$ cat config.mk
export PLATFORM = ihp-sg13g2
export DESIGN_NAME = core_ex_fu_ctrl_flat
export DESIGN_NICKNAME = d
export VERILOG_FILES = /design/src/rtl/core_ex_fu_ctrl_pkg.sv /design/src/rtl/core_ex_fu_ctrl_if.sv /design/src/rtl/core_ex_fu_ctrl_tag_fifo.sv /design/src/rtl/core_ex_fu_ctrl.sv /design/src/flat_wrapper.sv
export SDC_FILE = /design/constraint.sdc
export NUM_CORES = 1
export LEC_CHECK = 0
export BUFFER_PORTS_ARGS = -buffer_cell sg13g2_buf_2
export CORE_MARGIN = 20
export CORE_UTILIZATION = 42
export DETAILED_ROUTE_END_ITERATION = 6
export GPL_TIMING_DRIVEN = 0
export PLACE_DENSITY = 0.9
export SETUP_SLACK_MARGIN = 0.5
export SYNTH_ARGS = -nofsm -noshare
export SYNTH_HDL_FRONTEND = slang
export SYNTH_HIERARCHICAL = 1
export SYNTH_SLANG_ARGS = --single-unit
$ cat constraint.sdc
create_clock -name clk -period 1.8 [get_ports clk]
set_input_delay 0.36 -clock clk [delete_from_list [all_inputs] [get_ports clk]]
set_output_delay 0.36 -clock clk [all_outputs]
set_load 0.01 [all_outputs]
$ cat src/rtl/core_ex_fu_ctrl_pkg.sv
// Shared constants and types for the execute-stage functional-unit controller.
// Default channel count, queue depth and the fixed channel index assignment live here.
package core_ex_fu_ctrl_pkg;

    localparam int CORE_NUM_FU    = 3;
    localparam int CORE_EXQ_DEPTH = 4;
    localparam int CORE_FU_ALU    = 0;
    localparam int CORE_FU_LSU    = 1;
    localparam int CORE_FU_MDU    = 2;
    localparam int CORE_FU_MAX    = 8;

    typedef enum logic {
        ST_RUN   = 1'b0,
        ST_FLUSH = 1'b1
    } flush_state_e;

    // Channel selects are zero-extended to CORE_FU_MAX bits before this check.
    function automatic logic is_onehot(input logic [CORE_FU_MAX-1:0] v);
        return (v != '0) && ((v & (v - 1'b1)) == '0);
    endfunction

endpackage

$ cat src/rtl/core_ex_fu_ctrl_if.sv
// Bundle of per-channel handshake, result and redirect signals between the
// controller (master) and the functional units (slave).
interface core_ex_fu_ctrl_if #(
    parameter int NUM_FU = 3,
    parameter int XLEN   = 32,
    parameter int PC_W   = 32
);
    logic [NUM_FU-1:0]      fu_valid;
    logic [NUM_FU-1:0]      fu_ready;
    logic [NUM_FU-1:0]      fu_done;
    logic [NUM_FU-1:0]      fu_ack;
    logic [NUM_FU*XLEN-1:0] fu_result;
    logic [NUM_FU-1:0]      fu_redirect;
    logic [NUM_FU*PC_W-1:0] fu_redirect_pc;
    logic                   fu_kill;

    modport master (
        output fu_valid, fu_ack, fu_kill,
        input  fu_ready, fu_done, fu_result, fu_redirect, fu_redirect_pc
    );

    modport slave (
        input  fu_valid, fu_ack, fu_kill,
        output fu_ready, fu_done, fu_result, fu_redirect, fu_redirect_pc
    );
endinterface

$ cat src/rtl/core_ex_fu_ctrl_tag_fifo.sv
// Circular in-flight tag queue with push, pop and clear; exposes the head entry
// plus every slot and its occupancy so the owner can run hazard compares.
module core_ex_tag_fifo #(
    parameter int W     = 8,
    parameter int DEPTH = 4
) (
    input  logic                       clk,
    input  logic                       rst_n,
    input  logic                       i_push,
    input  logic                       i_pop,
    input  logic                       i_clr,
    input  logic [W-1:0]               i_data,
    output logic                       o_full,
    output logic                       o_empty,
    output logic [W-1:0]               o_head,
    output logic [$clog2(DEPTH)-1:0]   o_head_ptr,
    output logic [DEPTH-1:0]           o_slot_valid,
    output logic [DEPTH*W-1:0]         o_entries
);
    localparam int PTR_W = $clog2(DEPTH);
    localparam int CNT_W = PTR_W + 1;

    logic [W-1:0]     r_mem [DEPTH];
    logic [PTR_W-1:0] r_head;
    logic [PTR_W-1:0] r_tail;
    logic [CNT_W-1:0] r_count;

    // Clearing parks head on tail so any stale slot contents stay invisible.
    always_ff @(posedge clk or negedge rst_n) begin
        if (!rst_n) begin
            r_head  <= '0;
            r_tail  <= '0;
            r_count <= '0;
        end else if (i_clr) begin
            r_head  <= r_tail;
            r_count <= '0;
        end else begin
            if (i_push) r_tail <= r_tail + PTR_W'(1);
            if (i_pop)  r_head <= r_head + PTR_W'(1);
            case ({i_push, i_pop})
                2'b10:   r_count <= r_count + CNT_W'(1);
                2'b01:   r_count <= r_count - CNT_W'(1);
                default: r_count <= r_count;
            endcase
        end
    end

    always_ff @(posedge clk) begin
        if (i_push && !i_clr) r_mem[r_tail] <= i_data;
    end

    assign o_full     = (r_count == CNT_W'(DEPTH));
    assign o_empty    = (r_count == '0);
    assign o_head     = r_mem[r_head];
    assign o_head_ptr = r_head;

    genvar gi;
    generate
        for (gi = 0; gi < DEPTH; gi++) begin : g_slot
            logic [PTR_W-1:0] w_off;
            assign w_off                 = PTR_W'(gi) - r_head;
            assign o_slot_valid[gi]      = ({1'b0, w_off} < r_count);
            assign o_entries[gi*W +: W]  = r_mem[gi];
        end
    endgenerate

endmodule

$ cat src/rtl/core_ex_fu_ctrl.sv
// Execute-stage controller: dispatches decoded ops to one of NUM_FU channels,
// retires them in program order to writeback, and handles redirect flushes.
module core_ex_fu_ctrl
    import core_ex_fu_ctrl_pkg::*;
#(
    parameter int NUM_FU  = CORE_NUM_FU,
    parameter int DEPTH   = CORE_EXQ_DEPTH,
    parameter int XLEN    = 32,
    parameter int RFIDX_W = 5,
    parameter int PC_W    = 32
) (
    input  logic               clk,
    input  logic               rst_n,
    input  logic               valid_in,
    output logic               ready_in,
    input  logic [NUM_FU-1:0]  i_fu_sel,
    input  logic               i_rd_wen,
    input  logic [RFIDX_W-1:0] i_rd_idx,
    input  logic [RFIDX_W-1:0] i_rs1_idx,
    input  logic [RFIDX_W-1:0] i_rs2_idx,
    core_ex_fu_ctrl_if.master  fu_bus,
    output logic               wb_en,
    output logic [RFIDX_W-1:0] wb_idx,
    output logic [XLEN-1:0]    wb_data,
    output logic               cmt_pipeline_flush_req,
    output logic [PC_W-1:0]    cmt_flush_pc,
    output logic               raw_hazard,
    output logic               rd_wen_ex_forward,
    output logic [RFIDX_W-1:0] rd_idx_ex_forward,
    output logic [XLEN-1:0]    rd_dat_ex_forward,
    output logic               exu_busy
);
    localparam int PTR_W = $clog2(DEPTH);
    localparam int ENT_W = NUM_FU + 1 + RFIDX_W;

    flush_state_e         r_state;
    flush_state_e         w_state_next;
    logic                 w_flush_cycle;
    logic [PC_W-1:0]      r_flush_pc;

    logic                 w_full;
    logic                 w_empty;
    logic [ENT_W-1:0]     w_head;
    logic [PTR_W-1:0]     w_head_ptr;
    logic [DEPTH-1:0]     w_slot_valid;
    logic [DEPTH*ENT_W-1:0] w_entries;

    logic [CORE_FU_MAX-1:0] w_sel_ext;
    logic                 w_sel_ok;
    logic                 w_push;
    logic                 w_pop;
    logic                 w_redirect;
    logic [NUM_FU-1:0]    w_head_fu;
    logic                 w_head_wen;
    logic [RFIDX_W-1:0]   w_head_rd;
    logic [XLEN-1:0]      w_head_data;
    logic [PC_W-1:0]      w_head_pc;
    logic [DEPTH-1:0]     w_slot_hit;

    always_comb begin
        w_sel_ext               = '0;
        w_sel_ext[NUM_FU-1:0]   = i_fu_sel;
    end
    assign w_sel_ok = is_onehot(w_sel_ext);

    assign ready_in        = ~w_full & ~w_flush_cycle & w_sel_ok & (|(i_fu_sel & fu_bus.fu_ready));
    assign fu_bus.fu_valid = i_fu_sel & {NUM_FU{valid_in & ~w_full & ~w_flush_cycle}};
    assign w_push          = valid_in & ready_in;

    assign w_head_fu  = w_head[ENT_W-1 -: NUM_FU];
    assign w_head_wen = w_head[RFIDX_W];
    assign w_head_rd  = w_head[RFIDX_W-1:0];

    // The head is one-hot, so OR-ing masked channel buses acts as a mux.
    always_comb begin
        w_head_data = '0;
        w_head_pc   = '0;
        for (int k = 0; k < NUM_FU; k++) begin
            if (w_head_fu[k]) begin
                w_head_data = w_head_data | fu_bus.fu_result[k*XLEN +: XLEN];
                w_head_pc   = w_head_pc   | fu_bus.fu_redirect_pc[k*PC_W +: PC_W];
            end
        end
    end

    assign w_pop         = ~w_empty & ~w_flush_cycle & (|(w_head_fu & fu_bus.fu_done));
    assign w_redirect    = w_pop & (|(w_head_fu & fu_bus.fu_redirect));
    assign fu_bus.fu_ack = w_head_fu & {NUM_FU{w_pop}};

    assign wb_en   = w_pop & w_head_wen & (w_head_rd != '0);
    assign wb_idx  = w_pop ? w_head_rd   : '0;
    assign wb_data = w_pop ? w_head_data : '0;

    assign rd_wen_ex_forward = wb_en;
    assign rd_idx_ex_forward = wb_idx;
    assign rd_dat_ex_forward = wb_data;

    core_ex_tag_fifo #(
        .W     (ENT_W),
        .DEPTH (DEPTH)
    ) u_tag_fifo (
        .clk          (clk),
        .rst_n        (rst_n),
        .i_push       (w_push),
        .i_pop        (w_pop),
        .i_clr        (w_flush_cycle),
        .i_data       ({i_fu_sel, i_rd_wen, i_rd_idx}),
        .o_full       (w_full),
        .o_empty      (w_empty),
        .o_head       (w_head),
        .o_head_ptr   (w_head_ptr),
        .o_slot_valid (w_slot_valid),
        .o_entries    (w_entries)
    );

    // The slot retiring this cycle is served by the forward path instead.
    genvar gi;
    generate
        for (gi = 0; gi < DEPTH; gi++) begin : g_haz
            logic [ENT_W-1:0] w_ent;
            logic             w_retiring;
            assign w_ent      = w_entries[gi*ENT_W +: ENT_W];
            assign w_retiring = w_pop & (w_head_ptr == PTR_W'(gi));
            assign w_slot_hit[gi] = w_slot_valid[gi] & ~w_retiring & w_ent[RFIDX_W]
                                  & (w_ent[RFIDX_W-1:0] != '0)
                                  & ((w_ent[RFIDX_W-1:0] == i_rs1_idx) |
                                     (w_ent[RFIDX_W-1:0] == i_rs2_idx));
        end
    endgenerate
    assign raw_hazard = |w_slot_hit;

    always_ff @(posedge clk or negedge rst_n) begin
        if (!rst_n) begin
            r_state    <= ST_RUN;
            r_flush_pc <= '0;
        end else begin
            r_state <= w_state_next;
            if (w_redirect) r_flush_pc <= w_head_pc;
        end
    end

    always_comb begin
        w_state_next  = r_state;
        w_flush_cycle = 1'b0;
        case (r_state)
            ST_RUN: begin
                if (w_redirect) w_state_next = ST_FLUSH;
            end
            ST_FLUSH: begin
                w_flush_cycle = 1'b1;
                w_state_next  = ST_RUN;
            end
            default: w_state_next = ST_RUN;
        endcase
    end

    assign fu_bus.fu_kill         = w_flush_cycle;
    assign cmt_pipeline_flush_req = w_flush_cycle;
    assign cmt_flush_pc           = r_flush_pc;
    assign exu_busy               = ~w_empty;

endmodule

$ cat src/flat_wrapper.sv
// flat-port wrapper written by rule: the top's interface ports become plain ports
module core_ex_fu_ctrl_flat import core_ex_fu_ctrl_pkg::*;
#(
    parameter int NUM_FU  = CORE_NUM_FU,
    parameter int DEPTH   = CORE_EXQ_DEPTH,
    parameter int XLEN    = 32,
    parameter int RFIDX_W = 5,
    parameter int PC_W    = 32
)
  (clk, rst_n, valid_in, ready_in, i_fu_sel, i_rd_wen, i_rd_idx, i_rs1_idx, i_rs2_idx, wb_en, wb_idx, wb_data, cmt_pipeline_flush_req, cmt_flush_pc, raw_hazard, rd_wen_ex_forward, rd_idx_ex_forward, rd_dat_ex_forward, exu_busy, fu_bus_fu_valid, fu_bus_fu_ack, fu_bus_fu_kill, fu_bus_fu_ready, fu_bus_fu_done, fu_bus_fu_result, fu_bus_fu_redirect, fu_bus_fu_redirect_pc);
  core_ex_fu_ctrl_if #(.NUM_FU(NUM_FU), .XLEN(XLEN), .PC_W(PC_W)) fu_bus_i ();
  input  logic clk;
  input  logic rst_n;
  input  logic valid_in;
  output logic ready_in;
  input  logic [NUM_FU-1:0] i_fu_sel;
  input  logic i_rd_wen;
  input  logic [RFIDX_W-1:0] i_rd_idx;
  input  logic [RFIDX_W-1:0] i_rs1_idx;
  input  logic [RFIDX_W-1:0] i_rs2_idx;
  output logic wb_en;
  output logic [RFIDX_W-1:0] wb_idx;
  output logic [XLEN-1:0] wb_data;
  output logic cmt_pipeline_flush_req;
  output logic [PC_W-1:0] cmt_flush_pc;
  output logic raw_hazard;
  output logic rd_wen_ex_forward;
  output logic [RFIDX_W-1:0] rd_idx_ex_forward;
  output logic [XLEN-1:0] rd_dat_ex_forward;
  output logic exu_busy;
  output wire logic [$bits(fu_bus_i.fu_valid)-1:0] fu_bus_fu_valid;
  output wire logic [$bits(fu_bus_i.fu_ack)-1:0] fu_bus_fu_ack;
  output wire logic [$bits(fu_bus_i.fu_kill)-1:0] fu_bus_fu_kill;
  input wire logic [$bits(fu_bus_i.fu_ready)-1:0] fu_bus_fu_ready;
  input wire logic [$bits(fu_bus_i.fu_done)-1:0] fu_bus_fu_done;
  input wire logic [$bits(fu_bus_i.fu_result)-1:0] fu_bus_fu_result;
  input wire logic [$bits(fu_bus_i.fu_redirect)-1:0] fu_bus_fu_redirect;
  input wire logic [$bits(fu_bus_i.fu_redirect_pc)-1:0] fu_bus_fu_redirect_pc;
  assign fu_bus_fu_valid = fu_bus_i.fu_valid;
  assign fu_bus_fu_ack = fu_bus_i.fu_ack;
  assign fu_bus_fu_kill = fu_bus_i.fu_kill;
  assign fu_bus_i.fu_ready = fu_bus_fu_ready;
  assign fu_bus_i.fu_done = fu_bus_fu_done;
  assign fu_bus_i.fu_result = fu_bus_fu_result;
  assign fu_bus_i.fu_redirect = fu_bus_fu_redirect;
  assign fu_bus_i.fu_redirect_pc = fu_bus_fu_redirect_pc;
  core_ex_fu_ctrl #(.NUM_FU(NUM_FU), .DEPTH(DEPTH), .XLEN(XLEN), .RFIDX_W(RFIDX_W), .PC_W(PC_W)) u_core (.clk(clk), .rst_n(rst_n), .valid_in(valid_in), .ready_in(ready_in), .i_fu_sel(i_fu_sel), .i_rd_wen(i_rd_wen), .i_rd_idx(i_rd_idx), .i_rs1_idx(i_rs1_idx), .i_rs2_idx(i_rs2_idx), .fu_bus(fu_bus_i), .wb_en(wb_en), .wb_idx(wb_idx), .wb_data(wb_data), .cmt_pipeline_flush_req(cmt_pipeline_flush_req), .cmt_flush_pc(cmt_flush_pc), .raw_hazard(raw_hazard), .rd_wen_ex_forward(rd_wen_ex_forward), .rd_idx_ex_forward(rd_idx_ex_forward), .rd_dat_ex_forward(rd_dat_ex_forward), .exu_busy(exu_busy));
endmodule
==> results of run 1 <==
-- routing by layer --
metal | track usage (%) | vias to the layer above | wire length [um]
Metal1 | - | 3129 | -
Metal3 | 22.0 | 695 | 19300
Metal4 | 1.95 | 10 | 5530
Metal5 | 0 | - | 43
Metal2 | 36.9 | 3438 | 20600
-- worst paths after layout --
| path | from | slack (ns) | endpoint | depth (start not counted) |
|---|---|---|---|---|
| worst max-delay path | u_core/u_tag_fifo/o_head_ptr[0] | -0.60 | wb_data[28] | 16 |
| worst min register to register | u_core/cmt_flush_pc[28] | 0.31 | u_core/cmt_flush_pc[28] | 2 |
| worst max register to register | u_core/u_tag_fifo/o_head_ptr[0] | -0.24 | u_core/cmt_flush_pc[18] | 19 |
| max in group asynchronous | rst_n | 0.69 | u_core/cmt_flush_pc[24] | 4 |
| min in group asynchronous | rst_n | 0.45 | u_core/cmt_flush_pc[4] | 2 |
| worst min-delay path | i_rd_idx[4] | 0.28 | u_core/u_tag_fifo/r_mem[3][4] | 2 |
-- state kept, by name, indices dropped and copies added (netlist names) --
| signal | cells |
|---|---|
| u_core/cmt_flush_pc | 32 |
| u_core/r_state | 1 |
| u_core/u_tag_fifo/o_head_ptr | 2 |
| u_core/u_tag_fifo/r_count | 3 |
| u_core/u_tag_fifo/r_mem | 36 |
| u_core/u_tag_fifo/r_tail | 2 |
-- cells by family after synthesis --
family / Yosys count / share of synthesized area, %
AO/OA/AOI/OAI: 151 / 17.5
XOR/XNOR: 46 / 7.07
buffers and inverters: 92 / 9.32
flip-flops: 76 / 39.4
multiplexers: 48 / 11.1
other: 1 / 0.0769
AND/OR/NAND/NOR: 174 / 15.5
-- what timing repair did --
item                       4_1_cts  5_1_grt
pin swaps                       18       12
setup endpoints to repair      161      160
gates resized for setup        218       44
setup buffers                   39       23
-- per-stage QoR --
| stage | instance area, sq um | util, % |
|---|---|---|
| 2_1_floorplan | 10000 | - |
| 4_1_cts | 16100 | 74.7 |
| 5_1_grt | 16600 | 77.0 |
| 6_report | 16600 | 77.0 |
| 3_3_place_gp | 13100 | 60.9 |
| 3_5_place_dp | 13500 | 62.6 |
-- cell usage after synthesis (2+ instances only) --
| cell type | instances | area [sq um] |
|---|---|---|
| or4_1 | 2 | 29.0 |
| buf_2 | 8 | 72.6 |
| inv_1 | 7 | 38.1 |
| a22oi_1 | 37 | 401 |
| xor2_1 | 25 | 363 |
| nand2_1 | 39 | 283 |
| mux2_1 | 39 | 708 |
| nor4_1 | 4 | 43.5 |
| buf_4 | 2 | 29.0 |
| a221oi_1 | 36 | 523 |
| o21ai_1 | 6 | 54.4 |
| buf_1 | 64 | 464 |
| mux4_1 | 9 | 343 |
| buf_8 | 9 | 212 |
| xnor2_1 | 21 | 305 |
| nand3b_1 | 3 | 38.1 |
| nor2_2 | 2 | 21.8 |
| a21o_1 | 3 | 38.1 |
| nand3_1 | 12 | 109 |
| nor2b_1 | 3 | 27.2 |
| nor3_1 | 14 | 127 |
| dfrbpq_1 | 76 | 3720 |
| a21oi_1 | 68 | 617 |
| and2_1 | 47 | 426 |
| nor2_1 | 42 | 305 |
| nand2b_1 | 5 | 45.4 |
-- worst reg2reg max path, stage by stage (launching register included) --
cell	delay, ns
dfrbpq_2	0.19
buf_8	0.09
buf_8	0.08
mux4_1	0.24
buf_8	0.10
nand2_1	0.06
a21o_1	0.14
buf_8	0.09
buf_16	0.08
buf_2	0.08
buf_8	0.08
buf_16	0.07
a21oi_2	0.09
buf_8	0.11
buf_16	0.08
buf_16	0.07
buf_16	0.07
buf_16	0.07
nor2_2	0.03
a21oi_1	0.08
-- final cells by class --
cell class                 count  area, sq um
clock buffer                  17          749
multi-input combinational    419         5310
inverter                       8         58.1
clock inverter                 4         21.8
fill                         769         4950
sequential                    76         3730
timing repair buffer         452         5190
tie                           36          261
buffer                        84         1240
==> impl_metrics.py, run 1 <==
metrics = {
    "run_status": {
        "status": "complete, but fails checks",
        "violations": "max-fanout violations, negative setup slack",
    },
    "clocking": {
        "cts_sinks": 76,
        "htreeDepth": 4,
        "cts_hold_buf": 0,
        "tritoncts": "done",
        "insertion_delay_ns": 0.30,
        "clockRootBuffer": "buf_8",
        "cts_buffer_depth": 2,
        "clk_pin_slew_worst_paths_ns": 0.03,
        "cts_buffers": 17,
    },
    "critical_path": {
        "crit_family": "buffers and inverters",
        "crit_path_end_kind": "output pin",
        "crit_chain": "buf_8, buf_8, mux4_1, buf_8, nand2_1, a21o_1, buf_8, buf_16, buf_1, buf_16, buf_8, buf_16, buf_16, a21oi_2, buf_1, buf_2",
        "critical-path-max-stage-delay_ns": 0.24,
        "path_class": "reg2out",
        "crit_slowest_cell": "mux4_1",
        "crit_top_cell": "buf_8",
        "cp.arrival_ns": 2.04,
        "cp_max_fo": 8,
        "startpoint_type": "flip-flop",
        "worst-path-buf-inv": 12,
        "worstPathRequired_ns": 1.44,
    },
    "synthesis": {
        "netlist_area_sq_mm": 0.00944,
        "netlist_instances": 588,
        "yosysWarnings": 5,
        "ys_seq_elements": 76,
        "avgSynthCellArea_sq_um": 16.1,
        "ys_seq_area_share_pct": 39.4,
        "ys.flop_type": "dfrbpq_1",
        "synth.distinct_cells": 31,
    },
    "placement": {
        "dp_cells": 1013,
        "gp_congestion": 0.677,
        "portBuffers": 341,
        "hpwlAfterDp_um": 29500,
        "pre_cts_ws_ns": -1.00,
    },
    "timing": {
        "tightest_slew_ns": 0.335,
        "setup_tns_ns": -45.47,
        "fmax_ghz": 0.417,
        "finalHoldViolCount": 0,
        "finalCritPeriodShare_pct": 133,
        "clock_skew_ns": 0.0123,
        "rsz0062_at_grt": "true",
        "fin_crit_ns": 2.40,
        "holdWs_ns": 0.277,
        "finalMaxSlewViolations": 0,
        "fanout_violations": 1,
        "setup_viol": 114,
        "fin_ws_ns": -0.596,
        "slew-limit-headroom_pct": 86.6,
    },
    "floorplan": {
        "dieArea_sq_mm": 0.0361,
        "pin_count": 342,
        "core_sq_mm": 0.0215,
        "die_height_um": 190,
        "nWellTaps": 0,
        "start_util_pct": 43.9,
        "die_w_um": 190,
        "num_rows": 38,
    },
    "route": {
        "routed_wl_um": 45400,
        "first_pass_iters": 5,
        "drc": 0,
        "wl_per_cell_um": 41.5,
        "vias": 7272,
        "dr.first_iter.drc_count": 1029,
        "ant_nets": 0,
        "viasPerCell": 6.64,
    },
    "grt": {
        "grt_pass1_wl_um": 57300,
        "antenna_found_initial": 0,
        "grt_pass1_vias": 6478,
        "grt_overflow": 0,
        "grt_max_degree": 17,
        "track_usage_pct": 14.7,
    },
    "cells_and_area": {
        "fin_cells": 1096,
        "final_cell_mix": "buf_2, buf_1, dfrbpq_1, a21oi_2, buf_8",
        "layout-drive-gt1-share_pct": 51.5,
        "final_common_cell": "buf_2",
        "antenna_cells": 0,
        "final_nets": 1317,
        "area_growth_pct": 75.4,
    },
    "job": {
        "drv_cap": 0,
    },
    "hold_path": {
        "holdCritPathClass": "in2reg",
    },
}
Power of run 1 is not shown: default switching activity piles up to over one toggle a cycle in this logic, so the estimate is an artifact.
==> inputs of run 2 (changes only) <==
--- a/config.mk
+++ b/config.mk
@@ -7,10 +7,10 @@
 export LEC_CHECK = 0
 export BUFFER_PORTS_ARGS = -buffer_cell sg13g2_buf_2
 export CORE_MARGIN = 20
-export CORE_UTILIZATION = 42
+export CORE_UTILIZATION = 35
 export DETAILED_ROUTE_END_ITERATION = 6
 export GPL_TIMING_DRIVEN = 0
-export PLACE_DENSITY = 0.9
+export PLACE_DENSITY = 0.78
 export SETUP_SLACK_MARGIN = 0.5
 export SYNTH_ARGS = -nofsm -noshare
 export SYNTH_HDL_FRONTEND = slang
==> impl_metrics.py, run 2 (same netlist as run 1, synthesis figures left out) <==
metrics = {
    "cells_and_area": {
        "final_nets": 1291,
        "final_cell_mix": "buf_2, buf_1, dfrbpq_1, a21oi_2, and2_1",
        "nFillCells": 1236,
        "area_growth_pct": 71.5,
        "layout-drive-gt1-share_pct": 50.5,
        "top_register": "u_core/u_tag_fifo/r_mem",
        "final_core_util_pct": 62.3,
        "final_common_cell": "buf_2",
        "multiInputGateArea_sq_mm": 0.00530,
        "largest_reg_flops": 36,
        "antenna_cells": 0,
        "seqCellArea_sq_mm": 0.00373,
    },
    "floorplan": {
        "core_sq_mm": 0.0260,
        "num_rows": 42,
        "dieArea_sq_mm": 0.0417,
        "start_util_pct": 36.3,
        "die_w_um": 204,
        "nWellTaps": 0,
        "pin_count": 342,
        "die_height_um": 204,
    },
    "route": {
        "vias": 6483,
        "routed_wl_um": 38000,
        "viasPerCell": 6.00,
        "wl_per_cell_um": 35.2,
        "drc": 0,
        "first_pass_iters": 5,
        "dr.first_iter.drc_count": 366,
        "ant_nets": 0,
    },
    "clocking": {
        "htreeDepth": 4,
        "cts_buffer_depth": 2,
        "cts_sinks": 76,
        "cts_buffers": 17,
        "insertion_delay_ns": 0.29,
        "tritoncts": "done",
        "cts_hold_buf": 0,
        "clk_pin_slew_worst_paths_ns": 0.03,
        "clockRootBuffer": "buf_8",
    },
    "timing": {
        "tightest_slew_ns": 0.301,
        "rsz0062_at_grt": "true",
        "setup_viol": 116,
        "fin_ws_ns": -0.569,
        "clock_skew_ns": 0.00560,
        "finalCritPeriodShare_pct": 132,
        "slew-limit-headroom_pct": 88.0,
        "fin_crit_ns": 2.37,
        "fmax_ghz": 0.422,
        "fanout_violations": 1,
        "finalHoldViolCount": 0,
        "finalMaxSlewViolations": 0,
    },
    "critical_path": {
        "cp.arrival_ns": 2.01,
        "startpoint_type": "flip-flop",
        "path_class": "reg2out",
        "worstPathRequired_ns": 1.44,
        "cp_max_fo": 4,
        "crit_path_end_kind": "output pin",
    },
    "grt": {
        "track_usage_pct": 11.5,
        "grt_pass1_wl_um": 52800,
        "grt_max_degree": 17,
        "grt_pass1_vias": 6246,
        "antenna_found_initial": 0,
        "grt_overflow": 0,
    },
    "placement": {
        "portBuffers": 341,
        "gp_congestion": 0.660,
        "hpwlAfterDp_um": 29900,
    },
    "run_status": {
        "status": "complete, but fails checks",
        "violations": "max-fanout violations, negative setup slack",
    },
    "hold_path": {
        "holdCritPathClass": "in2reg",
    },
    "job": {
        "drv_cap": 0,
    },
}
[run 2: cell types whose count changed in the layout (fill, tap and decap cells not counted), sizes merged]
cell,before,now
buf,553,538
[run 2: metrics by stage]
step                      setup WS (ns)  hold slack [ns]  TNS [ns]  instance area (sq um)  instances
after floorplan                   0.156            0.298         0                  10000        623
after global placement           -0.199            0.287     -3.31                  13100        964
after detailed placement          -1.12            0.294   -108.38                  13500       1014
after CTS                        -0.608            0.272    -38.10                  15800       1071
after global routing             -0.686            0.275    -53.95                  16200       1081
final                            -0.569            0.285    -40.92                  16200       1081
[run 2: layout make-up]
type                    instances  share of cell area, %
clock buffers                  28                   5.12
clock inverters                 4                  0.134
repair buffers                426                   29.9
plain buffers                  84                   7.19
flip-flops and latches         76                   23.0
inverters                       8                  0.347
tie cells                      36                   1.61
multi-input cells             419                   32.7
[run 2: worst max-delay path, stage by stage (launching register included)]
cell and delay [ns]:
dfrbpq_2 0.20, buf_8 0.08, buf_16 0.07, buf_16 0.06
mux4_1 0.24, buf_8 0.09, a22oi_1 0.07, a21o_1 0.14
buf_8 0.08, buf_16 0.07, inv_8 0.02, buf_16 0.06
buf_16 0.07, and2_1 0.07, a221oi_1 0.15, or4_1 0.15
buf_2 0.09
[run 2: final timing paths]
check                                                      from                            end  slack [ns]  cells past startpoint
min in group asynchronous                                 rst_n        u_core/cmt_flush_pc[31]        0.53                      3
worst max register to register  u_core/u_tag_fifo/o_head_ptr[0]   u_core/u_tag_fifo/r_count[2]       -0.22                     18
worst max-delay path            u_core/u_tag_fifo/o_head_ptr[0]                     raw_hazard       -0.57                     16
max in group asynchronous                                 rst_n         u_core/cmt_flush_pc[5]        0.96                      4
worst min register to register          u_core/cmt_flush_pc[26]        u_core/cmt_flush_pc[26]        0.31                      2
worst min-delay path                                i_rd_idx[3]  u_core/u_tag_fifo/r_mem[0][3]        0.29                      2
[run 2: per-layer routing]
metal   up-vias  wire length (um)  track usage, %
Metal5        -                27               0
Metal4        7              2020           0.296
Metal3      331             17700            18.8
Metal2     3047             18300            28.0
Metal1     3098                 -               -
[run 2: what timing repair did]
| item | in CTS | in global routing |
|---|---|---|
| gates resized for setup | 188 | 41 |
| setup buffers | 25 | 10 |
| pin swaps | 18 | 15 |
| setup endpoints to repair | 161 | 160 |
| endpoints found under the hold margin | 0 | 0 |
Power of run 2 is left out for the same reason.
==> inputs of run 3 (changes only) <==
--- a/config.mk
+++ b/config.mk
@@ -11,6 +11,7 @@
 export DETAILED_ROUTE_END_ITERATION = 6
 export GPL_TIMING_DRIVEN = 0
 export PLACE_DENSITY = 0.78
+export REMOVE_ABC_BUFFERS = 1
 export SETUP_SLACK_MARGIN = 0.5
 export SYNTH_ARGS = -nofsm -noshare
 export SYNTH_HDL_FRONTEND = slang
==> impl_metrics.py, run 3 (same netlist as run 1, synthesis figures left out) <==
metrics = {
    "run_status": {
        "status": "complete, but fails checks",
        "violations": "max-fanout violations, negative setup slack",
    },
    "clocking": {
        "cts_buffers": 17,
        "htreeDepth": 4,
        "clk_pin_slew_worst_paths_ns": 0.03,
        "insertion_delay_ns": 0.30,
        "cts_sinks": 76,
        "tritoncts": "done",
        "cts_hold_buf": 0,
        "clockRootBuffer": "buf_8",
        "cts_buffer_depth": 2,
    },
    "placement": {
        "dp_cells": 958,
        "pre_cts_ws_ns": -1.51,
        "hpwlAfterDp_um": 28100,
        "portBuffers": 341,
        "gp_congestion": 0.621,
    },
    "route": {
        "vias": 6071,
        "drc": 0,
        "first_pass_iters": 5,
        "viasPerCell": 5.94,
        "dr.first_iter.drc_count": 406,
        "routed_wl_um": 35700,
        "ant_nets": 0,
        "wl_per_cell_um": 34.9,
    },
    "floorplan": {
        "num_rows": 42,
        "start_util_pct": 36.3,
        "pin_count": 342,
        "dieArea_sq_mm": 0.0417,
        "core_sq_mm": 0.0260,
        "die_height_um": 204,
        "die_w_um": 204,
        "nWellTaps": 0,
    },
    "critical_path": {
        "startpoint_type": "flip-flop",
        "worstPathRequired_ns": 1.44,
        "startpoint": "u_core/u_tag_fifo/o_head_ptr[1]",
        "path_class": "reg2out",
        "cp.arrival_ns": 2.06,
        "crit_path_end_kind": "output pin",
        "cp_max_fo": 8,
        "r2r-start": "u_core/u_tag_fifo/o_head_ptr[0]",
    },
    "cells_and_area": {
        "area_growth_pct": 63.9,
        "multiInputGateArea_sq_mm": 0.00517,
        "layout-drive-gt1-share_pct": 49.6,
        "top_register": "u_core/u_tag_fifo/r_mem",
        "final_cell_mix": "buf_2, dfrbpq_1, buf_1, and2_1, a21oi_2",
        "nFillCells": 1317,
        "antenna_cells": 0,
        "final_nets": 1243,
        "seqCellArea_sq_mm": 0.00373,
        "fin_cells": 1022,
        "final_common_cell": "buf_2",
        "largest_reg_flops": 36,
    },
    "grt": {
        "track_usage_pct": 10.9,
        "grt_pass1_wl_um": 49900,
        "grt_overflow": 0,
        "antenna_found_initial": 0,
        "grt_max_degree": 17,
        "grt_pass1_vias": 6044,
    },
    "timing": {
        "fanout_violations": 1,
        "finalMaxSlewViolations": 0,
        "tightest_slew_ns": 0.260,
        "slew-limit-headroom_pct": 89.6,
        "fin_crit_ns": 2.42,
        "clock_skew_ns": 0.00547,
        "finalCritPeriodShare_pct": 135,
        "setup_viol": 118,
        "rsz0062_at_grt": "true",
        "fmax_ghz": 0.413,
        "finalHoldViolCount": 0,
        "fin_ws_ns": -0.622,
    },
    "hold_path": {
        "min-delay-start": "i_rd_idx[2]",
        "holdCritPathClass": "in2reg",
    },
    "job": {
        "drv_cap": 0,
    },
}
==> run 3: cell types whose count changed in the layout (fill, tap and decap cells not counted), sizes merged <==
cell | before | now
buf | 538 | 479
==> run 3: worst paths after layout <==
| kind | slack (ns) | end | cells after the start |
|---|---|---|---|
| max | -0.62 | raw_hazard | 16 |
| min | 0.28 | u_core/u_tag_fifo/r_mem[0][2] | 2 |
| max reg2reg | -0.28 | u_core/u_tag_fifo/r_count[2] | 18 |
| min reg2reg | 0.30 | u_core/cmt_flush_pc[27] | 2 |
| max in group asynchronous | 0.71 | u_core/cmt_flush_pc[13] | 4 |
| min in group asynchronous | 0.42 | u_core/cmt_flush_pc[19] | 2 |
==> run 3: cell type report <==
class                   instances  share of cell area, %
tie cells                      36                   1.69
flip-flops and latches         76                   24.1
clock inverters                 4                  0.141
multi-input cells             419                   33.4
clock buffers                  17                   4.84
inverters                       8                  0.364
repair buffers                462                   35.5
==> run 3: worst max-delay path, cell delays in order (launching register included) <==
cell	delay, ns
dfrbpq_2	0.19
buf_8	0.08
buf_8	0.08
mux4_1	0.16
buf_8	0.11
buf_8	0.08
buf_8	0.07
buf_8	0.07
nand2_1	0.06
a21o_2	0.17
buf_8	0.09
inv_8	0.03
buf_16	0.06
and2_1	0.09
a221oi_1	0.07
or4_1	0.25
buf_2	0.11
==> run 3: routing by layer <==
metal	routed length (um)	global-route usage, %	share of wire (%)	vias up
Metal1	-	-	-	2983
Metal2	19100	28.1	53	2871
Metal3	15300	16.7	43	217
Metal4	1350	0.106	3.8	0
Metal5	0	0	0	-
==> run 3: timing repair <==
item / 4_1_cts / 5_1_grt
gates resized for setup: 192 / 59
endpoints found under the setup margin: 161 / 159
pin swaps: 14 / 12
setup buffers: 27 / 16
cloned: 0 / 0
==> run 3: metrics by stage <==
| stage | hold WS [ns] | instance area [sq um] | util [%] | setup TNS (ns) |
|---|---|---|---|---|
| finish | 0.279 | 15500 | 59.5 | -46.70 |
| global route | 0.262 | 15500 | 59.5 | -58.96 |
| CTS | 0.267 | 14900 | 57.4 | -44.52 |
| detailed placement | 0.293 | 12500 | 48.2 | -147.27 |
| global placement | 0.290 | 12000 | 46.0 | -241.85 |
| floorplan | 0.292 | 8870 | - | -111.04 |
Power of run 3 is left out for the same reason.
